[src/rtl/noc_port_arbiter.sv]
// Round-robin arbiter that shares one registered NoC output among N CPU-side
// request streams, and routes the single NoC response stream back by destination.
module noc_port_arbiter #(
    parameter int N_PORTS    = 4,
    parameter int DATA_WIDTH = 64,
    parameter int MAX_BURST  = 4,
    parameter int IDX_W      = $clog2(N_PORTS)
) (
    input  logic                            clk,
    input  logic                            rst_n,
    input  logic [N_PORTS-1:0]              req_vld,
    output logic [N_PORTS-1:0]              req_rdy,
    input  logic [N_PORTS*DATA_WIDTH-1:0]   req_data,
    output logic                            noc_vld,
    input  logic                            noc_rdy,
    output logic [DATA_WIDTH-1:0]           noc_data,
    output logic [IDX_W-1:0]                noc_src,
    input  logic                            rsp_vld,
    output logic                            rsp_rdy,
    input  logic [DATA_WIDTH-1:0]           rsp_data,
    input  logic [IDX_W-1:0]                rsp_dst,
    output logic [N_PORTS-1:0]              cpu_rsp_vld,
    input  logic [N_PORTS-1:0]              cpu_rsp_rdy,
    output logic [DATA_WIDTH-1:0]           cpu_rsp_data,
    output logic                            rsp_drop,
    output logic                            dbg_state,
    output logic [IDX_W-1:0]                dbg_rr_ptr,
    output logic [$clog2(MAX_BURST+1)-1:0]  dbg_burst_cnt
);

    // Handshake: a beat moves on a rising edge where vld and rdy are both high;
    // vld never depends on rdy, and a presented beat is held until taken.

    typedef enum logic {
        IDLE = 1'b0,
        OWN  = 1'b1
    } state_e;

    localparam int                BCW       = $clog2(MAX_BURST + 1);
    localparam logic [IDX_W:0]    N_EXT     = (IDX_W + 1)'(N_PORTS);
    localparam logic [BCW-1:0]    BURST_MAX = BCW'(MAX_BURST);
    localparam logic [IDX_W-1:0]  LAST_IDX  = IDX_W'(N_PORTS - 1);

    state_e                 state_q, state_d;
    logic [IDX_W-1:0]       rr_ptr_q, rr_ptr_d;
    logic [IDX_W-1:0]       owner_q, owner_d;
    logic [BCW-1:0]         burst_cnt_q, burst_cnt_d;
    logic                   noc_vld_q, noc_vld_d;
    logic [DATA_WIDTH-1:0]  noc_data_q, noc_data_d;
    logic [IDX_W-1:0]       noc_src_q, noc_src_d;
    logic                   rsp_drop_q, rsp_drop_d;

    logic                   slot_free;
    logic                   win_found;
    logic [IDX_W-1:0]       win_idx;
    logic [IDX_W:0]         cand;
    logic                   load;
    logic [IDX_W-1:0]       load_idx;
    logic                   dst_ok;

    function automatic logic [IDX_W-1:0] next_idx(input logic [IDX_W-1:0] i);
        return (i == LAST_IDX) ? '0 : i + IDX_W'(1);
    endfunction

    assign slot_free = !noc_vld_q || noc_rdy;

    // First valid requester at or above rr_ptr, wrapping at N_PORTS-1.
    always_comb begin
        win_found = 1'b0;
        win_idx   = '0;
        cand      = '0;
        for (int k = 0; k < N_PORTS; k++) begin
            cand = {1'b0, rr_ptr_q} + (IDX_W + 1)'(k);
            if (cand >= N_EXT) begin
                cand = cand - N_EXT;
            end
            if (!win_found && req_vld[cand[IDX_W-1:0]]) begin
                win_found = 1'b1;
                win_idx   = cand[IDX_W-1:0];
            end
        end
    end

    always_comb begin
        state_d     = state_q;
        rr_ptr_d    = rr_ptr_q;
        owner_d     = owner_q;
        burst_cnt_d = burst_cnt_q;
        req_rdy     = '0;
        load        = 1'b0;
        load_idx    = owner_q;
        case (state_q)
            IDLE: begin
                if (slot_free && win_found) begin
                    req_rdy[win_idx] = 1'b1;
                    load             = 1'b1;
                    load_idx         = win_idx;
                    owner_d          = win_idx;
                    burst_cnt_d      = BCW'(1);
                    if (MAX_BURST > 1) begin
                        state_d = OWN;
                    end else begin
                        rr_ptr_d = next_idx(win_idx);
                    end
                end
            end
            OWN: begin
                if (slot_free) begin
                    if (req_vld[owner_q]) begin
                        req_rdy[owner_q] = 1'b1;
                        load             = 1'b1;
                        load_idx         = owner_q;
                        burst_cnt_d      = burst_cnt_q + BCW'(1);
                        if (burst_cnt_q + BCW'(1) == BURST_MAX) begin
                            rr_ptr_d    = next_idx(owner_q);
                            burst_cnt_d = '0;
                            state_d     = IDLE;
                        end
                    end else begin
                        // Owner went quiet: hand back without granting this cycle.
                        rr_ptr_d    = next_idx(owner_q);
                        burst_cnt_d = '0;
                        state_d     = IDLE;
                    end
                end
            end
            default: begin
                state_d = IDLE;
            end
        endcase
    end

    always_comb begin
        noc_vld_d  = noc_vld_q;
        noc_data_d = noc_data_q;
        noc_src_d  = noc_src_q;
        if (slot_free) begin
            noc_vld_d = load;
            if (load) begin
                noc_data_d = req_data[int'(load_idx) * DATA_WIDTH +: DATA_WIDTH];
                noc_src_d  = load_idx;
            end
        end
    end

    // Response path is purely combinational; out-of-range destinations are
    // accepted and discarded so the NoC side never wedges.
    always_comb begin
        cpu_rsp_vld = '0;
        rsp_rdy     = 1'b1;
        dst_ok      = ({1'b0, rsp_dst} < N_EXT);
        for (int i = 0; i < N_PORTS; i++) begin
            if (rsp_dst == IDX_W'(i)) begin
                cpu_rsp_vld[i] = rsp_vld;
                rsp_rdy        = cpu_rsp_rdy[i];
            end
        end
        rsp_drop_d = rsp_vld && !dst_ok;
    end

    assign cpu_rsp_data = rsp_data;

    always_ff @(posedge clk or negedge rst_n) begin
        if (!rst_n) begin
            state_q     <= IDLE;
            rr_ptr_q    <= '0;
            owner_q     <= '0;
            burst_cnt_q <= '0;
            noc_vld_q   <= 1'b0;
            noc_data_q  <= '0;
            noc_src_q   <= '0;
            rsp_drop_q  <= 1'b0;
        end else begin
            state_q     <= state_d;
            rr_ptr_q    <= rr_ptr_d;
            owner_q     <= owner_d;
            burst_cnt_q <= burst_cnt_d;
            noc_vld_q   <= noc_vld_d;
            noc_data_q  <= noc_data_d;
            noc_src_q   <= noc_src_d;
            rsp_drop_q  <= rsp_drop_d;
        end
    end

    assign noc_vld       = noc_vld_q;
    assign noc_data      = noc_data_q;
    assign noc_src       = noc_src_q;
    assign rsp_drop      = rsp_drop_q;
    assign dbg_state     = state_q;
    assign dbg_rr_ptr    = rr_ptr_q;
    assign dbg_burst_cnt = burst_cnt_q;

endmodule

[config.mk]
export PLATFORM = ihp-sg13g2
export DESIGN_NAME = noc_port_arbiter
export DESIGN_NICKNAME = d
export VERILOG_FILES = /design/src/rtl/noc_port_arbiter.sv
export SDC_FILE = /design/constraint.sdc
export NUM_CORES = 1
export LEC_CHECK = 0
export ABC_AREA = 1
export BUFFER_PORTS_ARGS = -buffer_cell sg13g2_buf_2
export CORE_MARGIN = 24
export CORE_UTILIZATION = 52
export DETAILED_ROUTE_END_ITERATION = 12
export HOLD_SLACK_MARGIN = 0.06
export MAX_ROUTING_LAYER = Metal4
export PLACE_DENSITY = 0.88
export SETUP_SLACK_MARGIN = 0.15
export SLEW_MARGIN = 20
export SYNTH_ARGS = -nofsm -noshare
export SYNTH_HDL_FRONTEND = slang
export SYNTH_SLANG_ARGS = --single-unit
[constraint.sdc]
create_clock -name clk -period 2.4 [get_ports clk]
set_input_delay 0.48 -clock clk [delete_from_list [all_inputs] [get_ports clk]]
set_output_delay 0.48 -clock clk [all_outputs]
set_load 0.01 [all_outputs]
# Word level (Yosys, flattened, before mapping)
# Index checks and enable logic that the tools add are counted.
# totals
regBits,75
latch_bits,0
ramBits,0
mem_bits_ro,0
in_bits,334
out_inout_bits,147
elab_cells,109
memories,0
# classes
add_sub_neg,9
multipliers,0
div,0
magnitude_cmp,12
n_eq_ne,8
shifts,1
mux,56
bitwise,1
n_reduce_logical,15
# op_table
operator,n
indexed part select 256 x 9 -> 64 bit,1
2-to-1 mux 1 bit,25
2-to-1 mux 2 bit,12
"< comparator 2 x 3 -> 1 bit, second input constant",6
2-to-1 mux 3 bit,4
2-to-1 mux 4 bit,3
binary-select mux 1 bit (select 2 bit),5
"greater-or-equal comparator 3 bit, second input constant",3
case mux 4 bit (2 select lines),1
"subtractor 2 x 1 -> 2 bit, second input constant",4
"adder 2 x 2 -> 3 bit, second input constant",2
"equality test 2 bit, second input constant",3
logical AND 1 bit,6
case mux 3 bit (2 select lines),1
demux 1 bit (select 2 bit),2
"greater-or-equal comparator 2 x 1 -> 1 bit, second input constant",2
zero test 1 bit,4
"!= test 2 x 1 -> 1 bit, second input constant",2
case mux 1 bit (2 select lines),2
case mux 2 bit (2 select lines),1
AND reduction 2 bit,2
"adder 2 x 1 -> 3 bit, second input constant",1
"adder 3 x 1 -> 3 bit, second input constant",1
"equality test 3 bit, second input constant",1
8 further kinds,8

# Depth between registers and ports, before layout
# Gate-level depths: netlist of run 1.
# depth
depth_word,20
mapped_depth,18
ltp_nobuf,15

# Worst setup path before layout of run 1
# OpenSTA, ideal clock, no wires.
# synth_timing
kind,in2out
from,in req_vld[2]
to,out req_rdy[3]
arrival_time_ps,1423
t_required_ps,1920
setup_slack_ps,497
stages,12
path_buffers,3
cell_sequence,nand2_1 > nand2_2 > nor2_2 > nand2_2 > o21ai_1 > nor2_2 > nand3_1 > buf_8 > buf_8 > buf_4 > nand2b_1 > o21ai_1
# synth_via
elab_chain_cells,18
elab_cells_between_ends,34
cone_classes,order compare: 2; mux: 24; reduce/logical: 8
# synth_rtl
element,line_no,text
from (decl),11,"input logic [N_PORTS-1:0] req_vld,"
binary-select mux 1 bit (select 2 bit),77,if (!win_found && req_vld[cand[IDX_W-1:0]]) begin
2-to-1 mux 1 bit (implied by the code),77,
2-to-1 mux 1 bit,77,
zero test 1 bit,77,
logical AND 1 bit,77,
2-to-1 mux 1 bit,77,
zero test 1 bit,77,
logical AND 1 bit,77,
(+2 left out),--,
logical AND 1 bit,77,
2-to-1 mux 2 bit,77,
< comparator 2 x 3 -> 1 bit (implied by the code) or greater-or-equal comparator 2 x 1 -> 1 bit (tied branches),95,req_rdy[win_idx] = 1'b1;
logical AND 1 bit (implied by the code),95,
2-to-1 mux 1 bit (implied by the code),95,
demux 1 bit (select 2 bit),95,
2-to-1 mux 4 bit,94,if (slot_free && win_found) begin
case mux 4 bit (2 select lines) *,92,case (state_q)
to (decl),12,"output logic [N_PORTS-1:0] req_rdy,"
# Every way passes the cells marked *; elsewhere a longest branch is shown, timed or not. The select of a mux whose other input is x is not followed.

# Final worst setup path of run 1
# layout_timing
from,"reg rr_ptr_q[0], in the netlist dbg_rr_ptr[0]"
to,out req_rdy[3]
# layout_via
elab_chain_cells,20
elab_cells_between_ends,45
cone_classes,add/sub: 7; order compare: 6; mux: 24; reduce/logical: 8
# layout_rtl
element,line_no,text
from (decl),45,"logic [IDX_W-1:0] rr_ptr_q, rr_ptr_d;"
from (signal assigned),175,rr_ptr_q <= rr_ptr_d;
branches (longest 18 deep; another with adder 2 x 1 -> 3 bit),--,
2-to-1 mux 4 bit *,94,
case mux 4 bit (2 select lines) *,92,
# Mark *: on every way between the ends. The select of a mux whose other input is x is not followed.

==> results.txt, run 1 <==
The root buffer cell chosen for the clock tree is sg13g2_buf_8. Ranked by total cell area, the synthesized netlist is headed by sg13g2_dfrbpq_1, sg13g2_nand3_1, sg13g2_nand2_2. The level count of the clock H-tree is 4. The distinct cell type count after synthesis came out at 26. Along the worst hold path, the cell count comes to 2.

The post-synthesis average cell area is between 10 and 15 sq um. The area of the mapped netlist is between 10000 and 15000 sq um. Routability-driven placement finished with a final weighted congestion of approximately 0.77. The flow inserted 0 tap cells.

The final critical path time including I/O delays and setup came out at ~2.1 ns. The total setup violations reported at the end of the flow is 0. Leaving out fill and tap cells, the most frequent cell in the layout is sg13g2_buf_2. The final reports fail on fanout limit. The maximum vdd drop is approximately 10000 uV. The number of global-route vias before repair came to approximately 8800.

The maximum cell stage delay along the critical path is around 0.21 ns. The initial antenna violation count came out at 0. The type of the most critical hold path is reg -> reg. By startpoint and endpoint, the worst setup path is classified as reg -> out. Headroom to the max-slew limit came out at roughly nine tenths. The floorplan step set the die width to 210 um. The register clock-pin slew on the reported worst setup and hold paths is approximately 0.030 ns. The number of warnings issued by yosys is 1. The share of the synthesized area in the top cell type is 26.8%. The hold violation count in the final report is 0. STA classifies the critical path endpoint as an output pin. The critical path goes through buf_2 -> inv_4 -> nand2_1 -> nand2_2 -> nor2_2 -> nand2_2 -> o21ai_1 -> nor2_2 -> nand3_1 -> nand2b_1 -> o21ai_1 -> buf_2. After synthesis the netlist holds a flip-flop and latch count of 75.

The utilization after layout is 67.0%. 0 antenna diodes ended up in the layout. The final critical-path share of the clock period is 88.9%. The maximum number of pins on one net before global-route repair is 17.

The run finished, with violations left. The HPWL after detailed placement came out at 35500 um. STA puts the critical path data arrival time at 1.65 ns. The worst reg-to-reg path cell count came out at 19. The later pin in the worst-skew pair is clocked with a latency of around 0.29 ns. The required time at the worst-slack endpoint came out at between 1.5 and 2 ns. The global-route wire length before repair is 61100 um.

The number of instances in the synthesized netlist is 1260. Port buffering added about 350 buffers. The number of detailed-routing iterations run before antenna repair is 4. STA classifies the critical path startpoint as a flip-flop. Setup repair after global routing could not meet its margin everywhere. Dividing the detail-routed wire length by the instance count gives approximately 25 um. Max-cap violations in this run came to 0. The final routed DRC violation total came out at 0. The fmax came out at about 470 MHz. The proportion of layout cells with a drive suffix above 1 came out at 35.8%. The worst-path cell with the longest stage delay is sg13g2_dfrbpq_2. The post-synthesis sequential area ratio is 26.8%. The die is roughly 210 um tall. The worst hold slack came out at between 0.2 and 0.3 ns. The worst clock skew came out at 0.00392 ns. The total via count in the routed design came out at slightly below 9000. The number of max-fanout violations in the final report is 1. The placement row count is 42. Summed over all failing endpoints, the final setup total negative slack is 0 ns. Summed over all instances, the cell type with the most area after synthesis is sg13g2_dfrbpq_1. The die outline area is 44200 sq um. The largest fanout on the critical path came out at 8. The post-detailed-routing wire length is between 40000 and 50000 um. The net count of the finished layout came out at roughly 2000. The area of the core came out at around 26000 sq um. The slew at the pin closest to its max-slew limit came out at approximately 0.28 ns. The number of sinks on the clock net is between 70 and 80.

The final global-route overflow total is 0. The cts-stage hold buffer count came out at 0. The number of nets produced by synthesis is roughly 1600.

The number of slew-limit violations in the final report came to 0. The leakage power total is approximately 650 nW. The count of boundary I/O pins is between 400 and 500. Across every metal layer, demand over resource in global routing totals between 10% and 20%. The clock passes through at most 2 buffers. The layout overhead on the synthesized area is 25.8%.

Buffers inserted during clock tree synthesis total 17. In this run the power density over the cells is ~620 nW/um^2. The count of fill cells added during filler insertion came out at approximately 1400. The number of design-rule violations left by the first detailed-router iteration is around 550. In the layout the commonest cells are sg13g2_buf_2, sg13g2_nand3_1, sg13g2_inv_1.

Once detail routing completed, the nets flagged for antenna violations numbered 0. The via density per instance is around 5.4. The clock tree from TritonCTS is built.

The initial core utilization came out at 53.3%.
[critical path: cells and delay by family (launching register included)]
kind	cells	cell delay, ns
flops	1	0.21
simple gates	7	0.66
compound gates	2	0.18
buf+inv	3	0.31
[area by class of cell]
type | instances | area (sq um) | share of cell area, %
clock buffer | 17 | 749 | 4.35
clock inverter | 5 | 27.2 | 0.158
inverter | 281 | 1540 | 8.95
multi-input combinational | 755 | 6820 | 39.6
sequential | 75 | 3680 | 21.4
tie | 1 | 7.26 | 0.0422
timing repair buffer | 496 | 4390 | 25.5
[final timing paths]
check	start	endpoint	slack, ns
min	noc_data[56]	noc_data[56]	0.29
max	dbg_rr_ptr[0]	req_rdy[3]	0.27
min reg2reg	noc_data[56]	noc_data[56]	0.29
max reg2reg	dbg_rr_ptr[0]	noc_data[14]	0.30
max in group asynchronous	rst_n	noc_data[43]	1.38
min in group asynchronous	rst_n	noc_data[62]	0.44
[metrics by stage]
stage | total power, mW | std cells | setup slack [ns] | area [sq um]
2_1_floorplan | 7.69 | 1260 | 0.497 | 13700
3_3_place_gp | 8.96 | 1598 | 0.286 | 16300
3_5_place_dp | 9.18 | 1598 | 0.188 | 16300
4_1_cts | 10.7 | 1624 | 0.184 | 17100
5_1_grt | 11.5 | 1630 | 0.120 | 17200
6_report | 10.7 | 1630 | 0.265 | 17200
[metal layers]
metal / global-route usage [%] / wire length, um
Metal3: 18.6 / 17800
Metal2: 29.6 / 21200
Metal4: 1.09 / 2390
Metal5: - / 0
[state kept, by name (all words and copies together), names as in the netlist]
register / count
noc_src: 2
dbg_burst_cnt: 3
dbg_state: 1
noc_data: 64
noc_vld: 1
owner_q: 2
dbg_rr_ptr: 2
[synthesized netlist by cell type]
master,instances
sg13g2_xor2_1,1
sg13g2_nand4_1,1
sg13g2_mux2_1,1
sg13g2_nand2b_1,2
sg13g2_a21oi_1,5
sg13g2_nand2_2,171
sg13g2_nor2_2,6
sg13g2_tielo,1
sg13g2_nor2_1,17
sg13g2_inv_1,277
sg13g2_nand3_1,333
sg13g2_a21o_1,1
sg13g2_inv_4,1
sg13g2_nand2_1,196
sg13g2_nor3_1,5
sg13g2_buf_16,6
sg13g2_a22oi_1,3
sg13g2_buf_4,20
sg13g2_inv_2,3
sg13g2_o21ai_1,11
sg13g2_buf_2,44
sg13g2_buf_1,71
sg13g2_buf_8,7
sg13g2_a21oi_2,1
sg13g2_xnor2_1,1
sg13g2_dfrbpq_1,75
[repair_timing]
action                                  in CTS  in global routing
setup buffers                                4                  6
pin swaps                                    2                  4
gates resized for setup                      0                  5
endpoints found under the setup margin       4                 55
[power breakdown]
group / internal [mW] / total [mW] / switching [mW]
registers: 2.64 / 2.86 / 0.221
clock network: 1.00 / 1.42 / 0.415
logic: 2.47 / 6.44 / 3.97
[logic make-up (layout without fill, tap and decap cells)]
kind of cell	count (synthesis)	after routing	synth area share [%]
compound gates	21	21	1.50
mux	1	1	0.133
buf+inv	429	799	23.3
flops	75	75	26.8
xor+xnor	2	2	0.212
other cells	1	1	0.0530
simple gates	731	731	48.0
Note: power is estimated with default switching activity, not from simulation.
==> run 2: changes to the inputs <==
--- a/config.mk
+++ b/config.mk
@@ -12,7 +12,8 @@
 export DETAILED_ROUTE_END_ITERATION = 12
 export HOLD_SLACK_MARGIN = 0.06
 export MAX_ROUTING_LAYER = Metal4
-export PLACE_DENSITY = 0.88
+export PLACE_DENSITY = 0.89
+export RECOVER_POWER = 25
 export SETUP_SLACK_MARGIN = 0.15
 export SLEW_MARGIN = 20
 export SYNTH_ARGS = -nofsm -noshare
==> results.txt, run 2 (same netlist as run 1, synthesis figures left out) <==
The combinational power share is 59.5% (was 60.1%). The number of sinks on the clock net is 75 (unchanged). The total length of routed Metal4 wires is 2310 um (was 2390 um). The total routed wire length on the Metal2 layer is 20800 um (was 21200 um). The maximum vdd drop is 9090 uV (was 9970 uV). The global-route wire length before repair came to 61000 um (was 61100 um). Commonest cells after routing, fill and taps aside: sg13g2_buf_2, sg13g2_nand3_1, sg13g2_inv_1 (unchanged). The most common cell after layout, fill and taps aside is sg13g2_buf_2 (unchanged).

The final antenna diode count came out at 0 (unchanged). The switching fraction of total power is 43.0% (about the same). The fmax is 477 MHz (was 468 MHz).

The total setup violations reported at the end of the flow was 0 (unchanged). Failing checks: fanout limit (unchanged). The capture point of the worst reg-to-reg path was noc_data[58] (was noc_data[14]). The power density relative to cell area is 618 nW/um^2 (was 623 nW/um^2). The insertion delay to the later sink of the worst-skew pair came out at 0.30 ns (was 0.29 ns). The count of boundary I/O pins came to 481 (unchanged). The internal power of the cells is 6.02 mW (was 6.11 mW).

The total via count in the routed design is 8762 (was 8787). The clock network power share came out at 13.4% (was 13.2%). The placement row count came out at 42 (unchanged). The slew at the pin closest to its max-slew limit was 0.258 ns (was 0.283 ns). The total routing usage reported by global routing came out at 16.6% (about the same).

Status: complete, but fails checks (unchanged). The proportion of layout cells with a drive suffix above 1 came out at 34.9% (was 35.8%). The reg-to-reg startpoint was dbg_rr_ptr[0] (unchanged). The required time at the worst-slack endpoint was 1.92 ns (about the same). The cts-stage hold buffer count came out at 0 (unchanged). The origin of the worst setup path was dbg_rr_ptr[0] (unchanged). The number of global-route vias before repair is 8817 (was 8837).

The initial antenna violation count is 0 (unchanged). The number of detailed-routing iterations run before antenna repair is 5 (was 4). The final routed DRC violation total came out at 0 (unchanged).

The category of the worst setup path launch point was a flip-flop (unchanged). RSZ-0062 raised after global routing: true (unchanged). The number of input and output port buffers inserted came out at 351 (unchanged). The final critical path time including I/O delays and setup is 2.10 ns (was 2.13 ns). The number of buffers inserted during clock tree synthesis came out at 17 (unchanged). The number of design-rule violations left by the first detailed-router iteration is 468 (was 552).

The maximum number of pins on one net before global-route repair came out at 17 (unchanged). The post-placement setup slack came out at 0.0682 ns (was 0.188 ns). The initial core utilization came out at 53.3% (unchanged). The tap cell instance count came out at 0 (unchanged). The via density per instance came out at 5.38 (was 5.39). The worst-case headroom to the max-slew limit is 89.7% (was 88.7%). The horizontal die dimension came to 210 um (unchanged). The hold violation count in the final report is 0 (unchanged). The post-route antenna net violation count came out at 0 (unchanged). The worst reg-to-reg path cell count is 17 (was 19).

The amount of wire on Metal3 after detailed routing is 17900 um (was 17800 um). The data arrival time of the worst path came out at 1.62 ns (was 1.65 ns). The least setup slack across all paths after layout is 0.305 ns (was 0.265 ns). The net count of the finished layout is 1961 (unchanged). The final standard cell area without fillers came out at 17100 sq um (was 17200 sq um). The kind of capture point of the worst setup path was an output pin (unchanged). The kind of critical path is reg -> out (unchanged). The power dissipated by switching net loads is 4.55 mW (was 4.61 mW). The type of the most critical hold path was reg -> reg (unchanged). The worst clock skew is 0.00375 ns (was 0.00392 ns). The number of flip-flops under the largest register name is 64 (unchanged). The capturing element of the worst setup path is req_rdy[3] (unchanged). The post-detailed-routing wire length is 41100 um (was 41400 um). The overall power of the completed layout was 10.6 mW (was 10.7 mW). The area of the core was 25700 sq um (unchanged). The die span in y came out at 210 um (unchanged). The final global-route overflow total is 0 (unchanged). The register clock-pin slew on the reported worst setup and hold paths is 0.03 ns (about the same). The level count of the clock H-tree was 4 (unchanged). The die outline area came to 44200 sq um (unchanged).

The number of max-fanout violations in the final report was 1 (unchanged). The clock tree from TritonCTS is built (unchanged). The leakage power total is 655 nW (was 648 nW). The number of max-cap violations is 0 (unchanged). The wire length per cell is 25.2 um (was 25.4 um). The HPWL after detailed placement is 35800 um (was 35500 um). The count of fill cells added during filler insertion is 1367 (was 1378).

The placed standard-cell area came out at 16300 sq um (about the same). The sequential cell fraction of total power came out at 27.0% (was 26.7%). The final critical-path share of the clock period is 87.3% (was 88.9%).

The layout overhead on the synthesized area is 25.1% (was 25.8%). The worst hold slack came to 0.284 ns (was 0.291 ns). The final total negative setup slack came to 0 ns (unchanged). The largest fanout on the critical path came out at 7 (was 8).

The CTS root buffer is sg13g2_buf_8 (unchanged). The number of slew-limit violations in the final report is 0 (unchanged). The number of buffers on the longest clock path is 2 (unchanged). The minimum setup slack among reg-to-reg paths is 0.31 ns (was 0.30 ns). The placer congestion estimate came out at 0.781 (was 0.769).
-- run 2: cell count changes in the layout (fill, tap and decap cells not counted) --
| cell | change |
|---|---|
| sg13g2_buf_8 | -4 |
| sg13g2_buf_1 | +14 |
| sg13g2_buf_2 | -9 |
| sg13g2_buf_4 | -1 |
-- run 2: worst max-delay path: stages (launching register included) --
cell,delay (ns)
sg13g2_dfrbpq_2,0.23
sg13g2_buf_2,0.14
sg13g2_nand2_2,0.06
sg13g2_nand2_2,0.06
sg13g2_nor2_2,0.05
sg13g2_nand2_2,0.03
sg13g2_o21ai_1,0.09
sg13g2_nor2_2,0.17
sg13g2_nand3_1,0.17
sg13g2_nand2b_1,0.12
sg13g2_o21ai_1,0.07
sg13g2_buf_2,0.13
-- run 2: power groups by stage --
stage	clock, mW	combinational (mW)	sequential [mW]
6_report	1.42	6.30	2.86
5_1_grt	1.49	6.98	2.90
4_1_cts	1.44	6.26	2.86
3_5_place_dp	0	6.23	2.87
3_3_place_gp	0	6.04	2.85
2_1_floorplan	0	4.75	2.94
-- run 2: worst min path at each step --
stage	start	endpoint	slack, ns	depth (start not counted)
3_3_place_gp	noc_data[47]	noc_data[47]	0.28	2
2_1_floorplan	dbg_burst_cnt[2]	dbg_burst_cnt[2]	0.29	2
3_5_place_dp	dbg_burst_cnt[2]	dbg_burst_cnt[2]	0.28	2
6_report	dbg_burst_cnt[2]	dbg_burst_cnt[2]	0.28	2
4_1_cts	dbg_burst_cnt[2]	dbg_burst_cnt[2]	0.29	2
5_1_grt	noc_data[54]	noc_data[54]	0.31	2
-- run 2: repair_timing --
item,in CTS,in global routing
pin swaps,2,1
gates resized for setup,0,5
setup endpoints to repair,4,66
setup buffers,2,2
-- run 2: layer usage --
| metal | part of all wire (%) | GRT usage (%) | vias to the layer above |
|---|---|---|---|
| Metal3 | 44 | 18.8 | 355 |
| Metal5 | 0 | - | - |
| Metal2 | 51 | 29.5 | 3862 |
| Metal1 | - | - | 4545 |
| Metal4 | 5.6 | 0.965 | 0 |
-- run 2: layout make-up --
class	instances	area, sq um	area share (%)
inverter	281	1540	9.00
clock buffer	17	749	4.38
tie	1	7.26	0.0424
clock inverter	5	27.2	0.159
timing repair buffer	496	4300	25.1
multi-input combinational	755	6820	39.8
sequential	75	3680	21.5
-- run 2: stage by stage --
| stage | instances | utilization (%) |
|---|---|---|
| floorplan | 1260 | - |
| detailed placement | 1604 | 63.5 |
| global route | 1630 | 66.7 |
| finish | 1630 | 66.7 |
| global placement | 1604 | 63.5 |
| CTS | 1628 | 66.6 |
==> run 3: changes to the inputs <==
--- a/config.mk
+++ b/config.mk
@@ -7,6 +7,7 @@
 export LEC_CHECK = 0
 export ABC_AREA = 1
 export BUFFER_PORTS_ARGS = -buffer_cell sg13g2_buf_2
+export CORE_ASPECT_RATIO = 0.5
 export CORE_MARGIN = 24
 export CORE_UTILIZATION = 52
 export DETAILED_ROUTE_END_ITERATION = 12
==> results.txt, run 3 (same netlist as run 1, synthesis figures left out) <==
Status: complete, but fails checks (unchanged). Failing checks: fanout limit (unchanged). The maximum vdd drop came out at 9020 uV (was 9090 uV). The via density per instance was 5.66 (was 5.38). The kind of capture point of the worst setup path is an output pin (unchanged). The leakage power total is 614 nW (was 655 nW). The number of detailed-routing iterations run before antenna repair is 5 (unchanged). The number of sinks on the clock net was 75 (unchanged). The insertion delay to the later sink of the worst-skew pair is 0.29 ns (was 0.30 ns). The least setup slack across all paths after layout is 0.313 ns (was 0.305 ns). The post-placement setup slack came out at 0.191 ns (was 0.0682 ns).

The number of flip-flops under the largest register name is 64 (unchanged). The final routed DRC violation total came out at 0 (unchanged). The total routing usage reported by global routing is 16.5% (was 16.6%). The number of buffers inserted during clock tree synthesis is 17 (unchanged). The most common cell after layout, fill and taps aside was sg13g2_buf_2 (unchanged). The category of the worst setup path launch point is a flip-flop (unchanged). The number of buffers on the longest clock path is 2 (unchanged). The total setup violations reported at the end of the flow came out at 0 (unchanged). The final total negative setup slack came out at 0 ns (unchanged). The proportion of layout cells with a drive suffix above 1 was 34.6% (was 34.9%). The area of the core was 25100 sq um (was 25700 sq um). The final critical-path share of the clock period was 86.9% (was 87.3%). The maximum number of pins on one net before global-route repair came out at 17 (unchanged).

The die outline area is 45100 sq um (was 44200 sq um). Commonest cells after routing, fill and taps aside: sg13g2_buf_2, sg13g2_nand3_1, sg13g2_inv_1 (unchanged). The post-route antenna net violation count is 0 (unchanged). The clock tree from TritonCTS was built (unchanged). The number of design-rule violations left by the first detailed-router iteration came out at 791 (was 468). The combinational power share is 59.6% (was 59.5%). The count of fill cells added during filler insertion came to 1331 (was 1367).

The wire length per cell is 26.0 um (was 25.2 um). The worst clock skew is 0.00504 ns (was 0.00375 ns). The largest fanout on the critical path was 8 (was 7). The number of global-route vias before repair is 8943 (was 8817).

The sequential cell fraction of total power came out at 27.0% (about the same). The clock network power share is 13.4% (about the same). The cts-stage hold buffer count was 0 (unchanged).

The initial core utilization came out at 54.5% (was 53.3%). The global-route wire length before repair came out at 62600 um (was 61000 um). The data arrival time of the worst path came out at 1.61 ns (was 1.62 ns). The layout overhead on the synthesized area is 25.4% (was 25.1%). The initial antenna violation count came out at 0 (unchanged). The register clock-pin slew on the reported worst setup and hold paths came out at 0.03 ns (about the same). The hold violation count in the final report is 0 (unchanged). The worst-case headroom to the max-slew limit is 89.3% (was 89.7%). The number of max-fanout violations in the final report was 1 (unchanged). The placer congestion estimate came to 0.715 (was 0.781). The number of max-cap violations came to 0 (unchanged). The number of input and output port buffers inserted is 351 (unchanged). The internal power of the cells came out at 6.04 mW (was 6.02 mW).

The final critical path time including I/O delays and setup is 2.09 ns (was 2.10 ns). The post-detailed-routing wire length came to 42500 um (was 41100 um). The horizontal die dimension came out at 277 um (was 210 um). The required time at the worst-slack endpoint is 1.92 ns (about the same).

The kind of critical path is reg -> out (unchanged). The total via count in the routed design came out at 9237 (was 8762). The placement row count is 29 (was 42). The HPWL after detailed placement is 36900 um (was 35800 um). The slew at the pin closest to its max-slew limit came out at 0.269 ns (was 0.258 ns). The power dissipated by switching net loads came out at 4.65 mW (was 4.55 mW). The final antenna diode count is 0 (unchanged). The number of slew-limit violations in the final report is 0 (unchanged). The level count of the clock H-tree came out at 4 (unchanged). The CTS root buffer was sg13g2_buf_8 (unchanged).

The power density relative to cell area is 623 nW/um^2 (was 618 nW/um^2). The count of boundary I/O pins came to 481 (unchanged). The final global-route overflow total came out at 0 (unchanged). The type of the most critical hold path was reg -> reg (unchanged). The net count of the finished layout came to 1964 (was 1961). The tap cell instance count is 0 (unchanged).

The switching fraction of total power came to 43.5% (was 43.0%). The die span in y is 163 um (was 210 um). RSZ-0062 raised after global routing: true (unchanged). The fmax came out at 479 MHz (was 477 MHz).
[run 3: cell types whose count changed in the layout (fill, tap and decap cells not counted)]
| cell | delta |
|---|---|
| sg13g2_buf_1 | +7 |
| sg13g2_buf_2 | -6 |
| sg13g2_buf_4 | +1 |
| sg13g2_buf_8 | +1 |
[run 3: area by class of cell]
type	instances	area (sq um)	share of cell area [%]
Inverter	281	1540	8.98
Multi-Input combinational cell	755	6820	39.7
Sequential cell	75	3680	21.4
Tie cell	1	7.26	0.0423
Clock buffer	17	749	4.37
Timing Repair Buffer	499	4340	25.3
Clock inverter	5	27.2	0.159
[run 3: stage by stage]
step           area [sq um]  std cells  hold slack (ns)  total power [mW]  utilization (%)
3_5_place_dp          16400       1607            0.286              9.16             65.1
6_report              17200       1633            0.293              10.7             68.4
5_1_grt               17200       1633            0.304              11.5             68.4
2_1_floorplan         13700       1260            0.289              7.69                -
4_1_cts               17100       1630            0.295              10.6             68.3
3_3_place_gp          16300       1606            0.279              8.90             65.1
[run 3: power groups by stage]
stage | combinational (mW) | sequential [mW] | clock, mW
after floorplan | 4.75 | 2.94 | 0
after global placement | 6.02 | 2.88 | 0
after detailed placement | 6.27 | 2.89 | 0
after CTS | 6.31 | 2.89 | 1.45
after global routing | 7.04 | 2.94 | 1.49
final | 6.37 | 2.89 | 1.43
[run 3: critical path: stages (launching register included)]
cell and delay (ns):
sg13g2_dfrbpq_2 0.26, sg13g2_buf_8 0.12, sg13g2_nand2_1 0.09, sg13g2_nand2_2 0.06, sg13g2_nor2_2 0.05, sg13g2_nand2_2 0.04, sg13g2_o21ai_1 0.10, sg13g2_nor2_2 0.15
sg13g2_nand3_1 0.15, sg13g2_buf_1 0.10, sg13g2_o21ai_1 0.09, sg13g2_buf_2 0.11
[run 3: routing by layer]
metal	wire, um	share of wire [%]	track usage [%]	up-vias
Metal5	0	0	-	-
Metal4	3530	8.3	1.19	0
Metal3	14400	34	14.7	537
Metal2	24500	58	34.1	4147
Metal1	-	-	-	4553
[run 3: worst paths after layout]
path,endpoint,from,slack [ns],cells after the start
worst max-delay path,req_rdy[0],dbg_rr_ptr[0],0.31,11
worst min-delay path,noc_data[45],noc_data[45],0.29,2
worst max register to register,noc_data[29],dbg_rr_ptr[0],0.34,17
worst min register to register,noc_data[45],noc_data[45],0.29,2
max in group asynchronous,noc_data[42],rst_n,1.33,3
min in group asynchronous,noc_data[63],rst_n,0.51,1
[run 3: what timing repair did]
action / CTS / global route
setup buffers: 1 / 3
pin swaps: 1 / 3
endpoints found under the setup margin: 2 / 66
gates cloned: 0 / 0
gates resized for setup: 0 / 2
